**config.mk**
```make
export PLATFORM = ihp-sg13g2
export DESIGN_NAME = jb_predict_resolve
export DESIGN_NICKNAME = d
export VERILOG_FILES = /design/src/rtl/jb_predict_resolve.sv
export SDC_FILE = /design/constraint.sdc
export NUM_CORES = 1
export LEC_CHECK = 0
export ABC_AREA = 0
export ABC_CLOCK_PERIOD_IN_PS = 6200
export BUFFER_PORTS_ARGS = -buffer_cell sg13g2_buf_2
export CAP_MARGIN = 0
export CORE_MARGIN = 35
export CORE_UTILIZATION = 55
export DETAILED_ROUTE_END_ITERATION = 16
export GPL_ROUTABILITY_DRIVEN = 0
export PLACE_DENSITY = 0.72
export SLEW_MARGIN = 5
export SYNTH_ARGS = -nofsm -noshare
export SYNTH_HDL_FRONTEND = slang
export SYNTH_SLANG_ARGS = --single-unit
```
**constraint.sdc**
```tcl
create_clock -name clk -period 6.2 [get_ports clk]
set_clock_uncertainty 0.05 [all_clocks]
set_input_delay 0.93 -clock clk [delete_from_list [all_inputs] [get_ports clk]]
set_output_delay 0.93 -clock clk [all_outputs]
set_load 0.01 [all_outputs]
```
**src/rtl/jb_predict_resolve.sv**
```systemverilog
// Decode-stage jump/branch unit: direct-mapped BTB with 2-bit counters, ID-stage
// resolution, mispredict redirect and load-use stall. Optional counters: JB_STATS_EN.
module jb_predict_resolve #(
  parameter int XLEN         = 32,
  parameter int BTB_IDX_BITS = 4,
  parameter int TAG_BITS     = 8
) (
  input  logic            clk,
  input  logic            rst_n,
  input  logic [XLEN-1:0] if_pc,
  output logic            if_pred_taken,
  output logic [XLEN-1:0] if_pred_target,
  input  logic            id_valid,
  input  logic [XLEN-1:0] id_pc,
  input  logic            id_pred_taken,
  input  logic [XLEN-1:0] id_pred_target,
  input  logic [1:0]      jb_sel,
  input  logic [2:0]      cmpop,
  input  logic [4:0]      id_rs1,
  input  logic [4:0]      id_rs2,
  input  logic [XLEN-1:0] rs1_val,
  input  logic [XLEN-1:0] rs2_val,
  input  logic [XLEN-1:0] b_imm,
  input  logic [XLEN-1:0] j_imm,
  input  logic [XLEN-1:0] i_imm,
  input  logic            ex_load_valid,
  input  logic [4:0]      ex_load_rd,
`ifdef JB_STATS_EN
  output logic [31:0]     stat_resolved,
  output logic [31:0]     stat_mispredict,
`endif
  output logic            stall,
  output logic            pc_mux_sel,
  output logic [XLEN-1:0] redirect_pc,
  output logic            flush
);

  localparam int ENTRIES = 1 << BTB_IDX_BITS;
  localparam int TAG_LO  = BTB_IDX_BITS + 2;
  localparam int TAG_HI  = BTB_IDX_BITS + TAG_BITS + 1;

  localparam logic [1:0] SEL_BRANCH = 2'b00;
  localparam logic [1:0] SEL_JAL    = 2'b01;
  localparam logic [1:0] SEL_JALR   = 2'b10;
  localparam logic [1:0] SEL_NONE   = 2'b11;

  logic                valid_reg  [ENTRIES];
  logic [TAG_BITS-1:0] tag_reg    [ENTRIES];
  logic [XLEN-1:0]     target_reg [ENTRIES];
  logic [1:0]          ctr_reg    [ENTRIES];

  logic [BTB_IDX_BITS-1:0] if_idx, id_idx;
  logic [TAG_BITS-1:0]     if_tag, id_tag;
  logic                    if_hit, id_hit, lookup_taken;

  assign if_idx = if_pc[TAG_LO-1:2];
  assign if_tag = if_pc[TAG_HI:TAG_LO];
  assign id_idx = id_pc[TAG_LO-1:2];
  assign id_tag = id_pc[TAG_HI:TAG_LO];

  // Lookup reads the arrays before any same-cycle update lands.
  assign if_hit       = valid_reg[if_idx] && (tag_reg[if_idx] == if_tag);
  assign lookup_taken = if_hit && ctr_reg[if_idx][1];
  assign id_hit       = valid_reg[id_idx] && (tag_reg[id_idx] == id_tag);

  logic stall_raw, resolve, br_taken, taken, mispredict;
  logic [XLEN-1:0] target, next_pc;

  always_comb begin
    stall_raw = 1'b0;
    if (id_valid && ex_load_valid && (ex_load_rd != 5'd0) && (jb_sel != SEL_NONE))
      stall_raw = (ex_load_rd == id_rs1) ||
                  ((ex_load_rd == id_rs2) && (jb_sel == SEL_BRANCH));
  end

  assign resolve = id_valid && !stall_raw && (jb_sel != SEL_NONE);

  always_comb begin
    br_taken = 1'b0;
    case (cmpop)
      3'b000:  br_taken = (rs1_val == rs2_val);
      3'b001:  br_taken = (rs1_val != rs2_val);
      3'b100:  br_taken = ($signed(rs1_val) <  $signed(rs2_val));
      3'b101:  br_taken = ($signed(rs1_val) >= $signed(rs2_val));
      3'b110:  br_taken = (rs1_val <  rs2_val);
      3'b111:  br_taken = (rs1_val >= rs2_val);
      default: br_taken = 1'b0;
    endcase
  end

  always_comb begin
    taken  = 1'b0;
    target = '0;
    case (jb_sel)
      SEL_BRANCH: begin
        taken  = br_taken;
        target = id_pc + b_imm;
      end
      SEL_JAL: begin
        taken  = 1'b1;
        target = id_pc + j_imm;
      end
      SEL_JALR: begin
        taken  = 1'b1;
        target = (rs1_val + i_imm) & ~XLEN'(1);
      end
      default: begin
        taken  = 1'b0;
        target = '0;
      end
    endcase
  end

  assign next_pc    = taken ? target : (id_pc + XLEN'(4));
  assign mispredict = resolve &&
                      ((taken != id_pred_taken) || (taken && (target != id_pred_target)));

  assign if_pred_taken  = rst_n && lookup_taken;
  assign if_pred_target = (rst_n && lookup_taken) ? target_reg[if_idx] : '0;
  assign stall          = rst_n && stall_raw;
  assign pc_mux_sel     = rst_n && mispredict;
  assign flush          = rst_n && mispredict;
  assign redirect_pc    = (rst_n && mispredict) ? next_pc : '0;

  always_ff @(posedge clk) begin
    if (!rst_n) begin
      for (int i = 0; i < ENTRIES; i++) valid_reg[i] <= 1'b0;
    end else if (resolve && !id_hit && taken) begin
      valid_reg[id_idx] <= 1'b1;
    end
  end

  // Payload fields are only meaningful behind a valid bit, so they carry no reset.
  always_ff @(posedge clk) begin
    if (rst_n && resolve) begin
      if (id_hit) begin
        if (taken) begin
          ctr_reg[id_idx]    <= (ctr_reg[id_idx] == 2'd3) ? 2'd3 : ctr_reg[id_idx] + 2'd1;
          target_reg[id_idx] <= target;
        end else begin
          ctr_reg[id_idx] <= (ctr_reg[id_idx] == 2'd0) ? 2'd0 : ctr_reg[id_idx] - 2'd1;
        end
      end else if (taken) begin
        tag_reg[id_idx]    <= id_tag;
        target_reg[id_idx] <= target;
        ctr_reg[id_idx]    <= 2'd2;
      end
    end
  end

`ifdef JB_STATS_EN
  logic [31:0] resolved_reg, mispredict_reg;

  always_ff @(posedge clk) begin
    if (!rst_n) begin
      resolved_reg   <= '0;
      mispredict_reg <= '0;
    end else begin
      if (resolve && (resolved_reg != 32'hFFFF_FFFF))
        resolved_reg <= resolved_reg + 32'd1;
      if (mispredict && (mispredict_reg != 32'hFFFF_FFFF))
        mispredict_reg <= mispredict_reg + 32'd1;
    end
  end

  assign stat_resolved   = rst_n ? resolved_reg   : '0;
  assign stat_mispredict = rst_n ? mispredict_reg : '0;
`endif

  logic unused_pc_bits;
  assign unused_pc_bits = &{1'b0, if_pc[1:0], id_pc[1:0], if_pc[XLEN-1:TAG_HI+1],
                            id_pc[XLEN-1:TAG_HI+1]};

endmodule

```
==> results_dict.tcl, run 1 <==
set metrics [dict create \
    status "finished with violations" \
    failed_checks "max-fanout violations" \
    path_class "input pin to output port" \
    drt-pass1-iter-count 5 \
    ys_ff_latch 688 \
    clkSlewWorstSetupHoldPaths_ns 0.02 \
    hold_depth 2 \
    overflow 0 \
    syn_area_per_cell_um2 18.7 \
    dpl.hpwl_um 140000 \
    critPathCaptureType "output port" \
    drive_gt1_share_pct 9.28 \
    cts-root-buf "buf_16" \
    instances_no_fill 5127 \
    period_needed_ns 5.81 \
    htreeDepth 4 \
    dieArea_um2 195000 \
    grt_setup_unrepaired "false" \
    grt_util_metal3_pct 18.4 \
    place_inst 5012 \
    cts_tree "built" \
    worstMarginPinSlew_ns 0.792 \
    yosys.area.top_type "dfrbpq_1" \
    area_growth_syn_to_layout_pct 15.9 \
    synth.distinct_cells 38 \
    worst_path_largest_cell_delay_ns 0.33 \
    grt_pass1_wl_um 253000 \
    use_metal4_pct 0.181 \
    largest_reg_flops 512 \
    whs_ns 0.229 \
    holdPathEnd "target_reg[12][25]" \
    grt-busiest-layer "Metal2" \
    r2r_start "tag_reg[11][3]" \
    p_leak_nw 3570 \
    startpoint_type "input pin" \
    max_cap_violations 0 \
    holdCritPathClass "register to register" \
    finalHoldViolCount 0 \
    cp_slowest_cell "a221oi_1" \
    pre_cts_ws_ns 0.226 \
    r2r_cells 11 \
    clock_sinks 688 \
    drv_fanout 1 \
    vias 32669 \
    nNetsFinal 5400 \
    synth_top_area_share_pct 44.4 \
    setup_viol 0 \
    io_buffers 328 \
    ys_seq_area_share_pct 44.4 \
    clock_latency_ns 0.35 \
    cts_hold_buffers 0 \
    final_cell_mix "688 x dfrbpq_1, 688 x tiehi, 504 x nand2_1" \
    vdd_ir_drop_max_mv 3.05 \
    wl_metal2_um 89200 \
    grt_max_degree 17 \
    die_h_um 441 \
    r2r_end "tag_reg[2][7]" \
    grt_use_metal2_pct 26.7 \
    required_ns 5.22 \
    powerDensity_nw_per_um2 148 \
    diodes 0 \
    initial_core_util_pct 55.8 \
    track_usage_pct 11.1 \
    drt_wl_total_um 174000 \
    drt_iter0_markers 1911 \
    cp_max_fo 8 \
    chipWidth_um 441 \
    timing.fmax_mhz 172 \
    post-route-period-util_pct 93.8 \
    synth_area_leaders "dfrbpq_1 44%, mux4_1 13%, mux2_1 11%" \
    wl_metal4_um 5930 \
    cts_buffers 103 \
    r2r_setup_slack_ns 3.71 \
    via_per_inst 6.37 \
    drc_errors 0 \
    wl_metal3_um 78500 \
    antenna_found_initial 2 \
    syn_inst 4063 \
    fp-row-count 97 \
    crit_arrival_ns 4.83 \
    num_tap_cells 0 \
    fin_ws_ns 0.387 \
    grt_pass1_vias 32994 \
    worstHoldStart "target_reg[12][25]" \
    cts.path.max_buffers 3 \
    tns_ns 0 \
    wl_per_cell_um 33.9 \
    pin_count 349 \
    slew_viol_final 0 \
    coreArea_um2 136000 \
    slew_headroom_pct 68.4 \
    ys_warn_count 1 \
    ant_nets 0 \
    path_cells "buf_2 -> nor2b_1 -> buf_1 -> buf_1 -> mux2_1 -> nand3b_1 -> nor2b_1 -> a221oi_1 -> o21ai_1 -> mux2_1 -> nand3_1 -> o21ai_1 -> xor2_1 -> nor3_1 -> nand4_1 -> nor4_1 -> nand4_1 -> nor4_2 -> buf_8 -> buf_1 -> o21ai_1 -> buf_2" \
    syn_area_um2 75900 \
]
## routing by layer
metal / up-vias / share of wire (%)
Metal1: 16583 / -
Metal2: 15254 / 51
Metal3: 816 / 45
Metal4: 16 / 3.4
Metal5: - / 0.15
## worst max-delay path: cells and delay by family
family	cells	cell delay [ns]
buffers and inverters	6	0.90
XOR/XNOR	1	0.19
AO/OA/AOI/OAI	4	0.98
AND/OR/NAND/NOR	9	1.49
multiplexers	2	0.31
## Yosys cell counts (all sizes together)
cell type / number
dfrbpq: 688
buf: 507
nand2: 506
mux2: 443
o21ai: 442
mux4: 257
nor2: 157
xnor2: 118
a21oi: 102
inv: 96
nand3: 94
nor2b: 81
nand4: 78
and2: 65
nor3: 57
xor2: 54
nand2b: 53
nor4: 46
or2: 42
a21o: 40
a221oi: 38
a22oi: 24
and4: 20
nand3b: 17
or3: 14
and3: 13
or4: 10
tiehi: 1
## metrics by stage
step / power (mW) / utilization [%] / area, um2
2_1_floorplan: 8.53 / - / 80900
3_3_place_gp: 8.99 / 60.9 / 82800
3_5_place_dp: 9.05 / 60.9 / 82800
4_1_cts: 13.0 / 64.7 / 88000
5_1_grt: 13.4 / 64.7 / 88000
6_report: 13.0 / 64.7 / 88000
## where the power goes
group	total (mW)	switching [mW]	internal (mW)
clock	3.99	1.34	2.64
combinational	1.84	0.937	0.898
sequential	7.21	0.257	6.95
total	13.0	2.54	10.5
## cell families after synthesis
logic type / count (synthesis) / share of synthesized area [%]
other cells: 1 / 0.00956
simple gates: 1253 / 14.2
xor+xnor: 172 / 3.29
flops: 688 / 44.4
mux: 700 / 23.5
compound gates: 646 / 8.26
buf+inv: 603 / 6.30
## how the worst max path moves through the flow
stage                     from               to  slack, ns  cells after the start
finish               jb_sel[0]  redirect_pc[31]       0.39                     22
global route        rs1_val[0]  redirect_pc[31]       0.04                     20
CTS                  jb_sel[0]  redirect_pc[31]       0.24                     22
detailed placement   jb_sel[0]  redirect_pc[31]       0.23                     22
global placement     jb_sel[0]  redirect_pc[31]       0.31                     22
floorplan            jb_sel[0]       pc_mux_sel       1.45                     25
## final cells by class
| cell class | instances | area [um2] |
|---|---|---|
| inverters | 96 | 523 |
| clock buffers | 113 | 5130 |
| tie cells | 688 | 4990 |
| repair buffers | 771 | 6250 |
| fillers | 6485 | 48100 |
| flip-flops and latches | 688 | 33700 |
| multi-input cells | 2771 | 37400 |
## repair_timing
action,CTS,global route
setup buffers,0,2
setup endpoints to repair,0,30
resized for setup,0,0
(Power assumes the default switching activity.)
==> run 2: changes to the inputs <==
- ABC_AREA: 0 -> 1
- CORE_UTILIZATION: 55 -> 50
- PLACE_DENSITY: 0.72 -> 0.66
- REMOVE_ABC_BUFFERS: not set -> 1
==> run 2 against run 1 <==
Against the previous run: final area down 1.6%; global-route usage rose by 0.60 points; routed wire length up 9.8%; sequential power about the same; count of clock-buffer cells in the layout unchanged; the flow still finishes with violations (max-fanout violations); combinational power decreased by 12%; critical endpoint is now redirect_pc[17]; largest cell class is now sequential cells; utilization decreased by 4.7 points; highest routed layer unchanged; hold slack better by 0.0073 ns; sequential cell count did not move; critical path type unchanged.
==> results_dict.tcl, run 2 <==
set metrics [dict create \
    status "finished with violations" \
    failed_checks "max-fanout violations" \
    worstMarginPinSlew_ns 0.527 \
    drc_errors 0 \
    final_common_cell "nand2_1" \
    instances_no_fill 6517 \
    cts-root-buf "buf_16" \
    wl_per_cell_um 29.3 \
    crit_arrival_ns 4.89 \
    setup_viol 0 \
    drt-pass1-iter-count 5 \
    cts.path.max_buffers 3 \
    htreeDepth 4 \
    drt_iter0_markers 2261 \
    drv_fanout 1 \
    syn_area_um2 73100 \
    vdd_ir_drop_max_mv 7.78 \
    finalHoldViolCount 0 \
    nNetsFinal 6790 \
    startpoint_type "input pin" \
    p_leak_nw 4040 \
    chipWidth_um 452 \
    r2r_setup_slack_ns 3.37 \
    clock_latency_ns 0.36 \
    slew_viol_final 0 \
    initial_core_util_pct 50.6 \
    holdCritPathClass "register to register" \
    r2r_cells 16 \
    critPathCaptureType "output port" \
    syn_inst 5267 \
    track_usage_pct 11.7 \
    cts_hold_buffers 0 \
    synth.most_common_cell "nand2_1" \
    finalPower_mw 12.8 \
    hold_depth 2 \
    slew_headroom_pct 79.0 \
    cp_max_fo 8 \
    r2r_end "tag_reg[5][4]" \
    io_buffers 328 \
    max_cap_violations 0 \
    num_tap_cells 0 \
    syn_area_per_cell_um2 13.9 \
    clock_sinks 688 \
    final_cell_mix "814 x nand2_1, 688 x dfrbpq_1, 688 x tiehi" \
    yosys.area.top_type "dfrbpq_1" \
    fill_cells 7938 \
    dieArea_um2 205000 \
    holdPathEnd "target_reg[0][5]" \
    largest_reg_flops 512 \
    worstHoldStart "target_reg[0][5]" \
    diodes 0 \
    pin_count 349 \
    antenna_found_initial 1 \
    ys_ff_latch 688 \
    drive_gt1_share_pct 9.05 \
    place_inst 6388 \
    ys_seq_area_share_pct 46.1 \
    synth_top_area_share_pct 46.1 \
    fp-row-count 100 \
    area_growth_syn_to_layout_pct 18.4 \
    ys_warn_count 1 \
    r2r_start "tag_reg[13][1]" \
    cts_buffers 103 \
    synth.distinct_cells 37 \
    clkSlewWorstSetupHoldPaths_ns 0.02 \
    worst_path_largest_cell_delay_ns 0.19 \
    drt_wl_total_um 191000 \
    required_ns 5.22 \
    overflow 0 \
    crit_path_frequent_cell "nand3_1" \
    die_h_um 452 \
    vias 38313 \
    timing.fmax_mhz 170 \
    path_class "input pin to output port" \
    synth_top_flop_cell "dfrbpq_1" \
    yosys-top-cells-count "818 x nand2_1, 688 x dfrbpq_1, 655 x o21ai_1" \
    grt_pass1_wl_um 277000 \
    coreArea_um2 144000 \
    cp_slowest_cell "o21ai_1" \
    period_needed_ns 5.87 \
    dpl.hpwl_um 153000 \
    grt_max_degree 17 \
    via_per_inst 5.88 \
    powerDensity_nw_per_um2 148 \
    synth_area_leaders "dfrbpq_1 46%, o21ai_1 8.1%, nand2_1 8.1%" \
    post-route-period-util_pct 94.7 \
    grt_setup_unrepaired "true" \
    grt_pass1_vias 37716 \
    ant_nets 0 \
    cts_tree "built" \
]
## run 2: changes by cell type in the layout (fill, tap and decap cells not counted), moves of 87 or more
cell	previous run	this run
mux4_1	257	0
o21ai_1	442	655
a21oi_1	100	566
buf_1	425	532
mux2_1	443	136
nand2_1	504	814
nand2b_1	53	178
inv_1	96	562
a22oi_1	24	111
nor2_1	151	368
nand3_1	94	465
## run 2: per-stage QoR
step | utilization, % | instance area (um2) | hold WS [ns] | TNS, ns | worst slack, ns
after CTS | 59.8 | 86400 | 0.237 | 0 | 0.158
after detailed placement | 56.2 | 81200 | 0.229 | -0.565 | -0.245
after floorplan | - | 74300 | 0.216 | 0 | 0.409
after global routing | 60.0 | 86600 | 0.249 | -0.0131 | -0.0131
final | 60.0 | 86600 | 0.236 | 0 | 0.330
after global placement | 56.2 | 81200 | 0.224 | -0.187 | -0.187
## run 2: worst max path at each step
stage,slack [ns],endpoint,start
after global routing,-0.01,redirect_pc[0],jb_sel[1]
after detailed placement,-0.24,redirect_pc[0],jb_sel[1]
final,0.33,redirect_pc[17],jb_sel[1]
after global placement,-0.19,redirect_pc[0],jb_sel[1]
after CTS,0.16,redirect_pc[26],jb_sel[1]
after floorplan,0.41,redirect_pc[0],jb_sel[1]
## run 2: per-layer routing
metal | vias up | routed length (um) | GRT usage [%]
Metal5 | - | 214 | 0
Metal4 | 29 | 7220 | 0.203
Metal3 | 1094 | 95800 | 21.6
Metal2 | 17571 | 87600 | 25.4
Metal1 | 19619 | - | -
## run 2: timing repair
action / CTS / global route
endpoints found under the setup margin: 15 / 34
resized for setup: 1 / 17
gates cloned: 0 / 0
setup buffers: 4 / 13
pin swaps: 0 / 6
hold endpoints to repair: 0 / 0
## run 2: final cells by class
| type | count | area, um2 | area share (%) |
|---|---|---|---|
| clock buffer | 113 | 5130 | 5.92 |
| multi-input combinational | 3571 | 32500 | 37.5 |
| tie | 688 | 4990 | 5.77 |
| inverter | 579 | 3190 | 3.68 |
| sequential | 688 | 33700 | 38.9 |
| timing repair buffer | 878 | 7090 | 8.19 |
## run 2: power by group
group / switching, mW / internal (mW)
combinational: 0.974 / 0.635
sequential: 0.241 / 6.96
clock: 1.36 / 2.64
## run 2: kinds of logic after synthesis
logic type             Yosys count  synth area share, %
AO/OA/AOI/OAI                 1348                 17.1
other                            1              0.00992
AND/OR/NAND/NOR               2037                 22.9
flip-flops                     688                 46.1
XOR/XNOR                        50                0.992
buffers and inverters         1007                 9.54
multiplexers                   136                 3.37
## run 2: worst max-delay path, delay by kind of cell
| kind | cells | cell delay (ns) |
|---|---|---|
| compound gates | 1 | 0.19 |
| xor+xnor | 1 | 0.10 |
| buf+inv | 8 | 0.73 |
| simple gates | 36 | 2.95 |
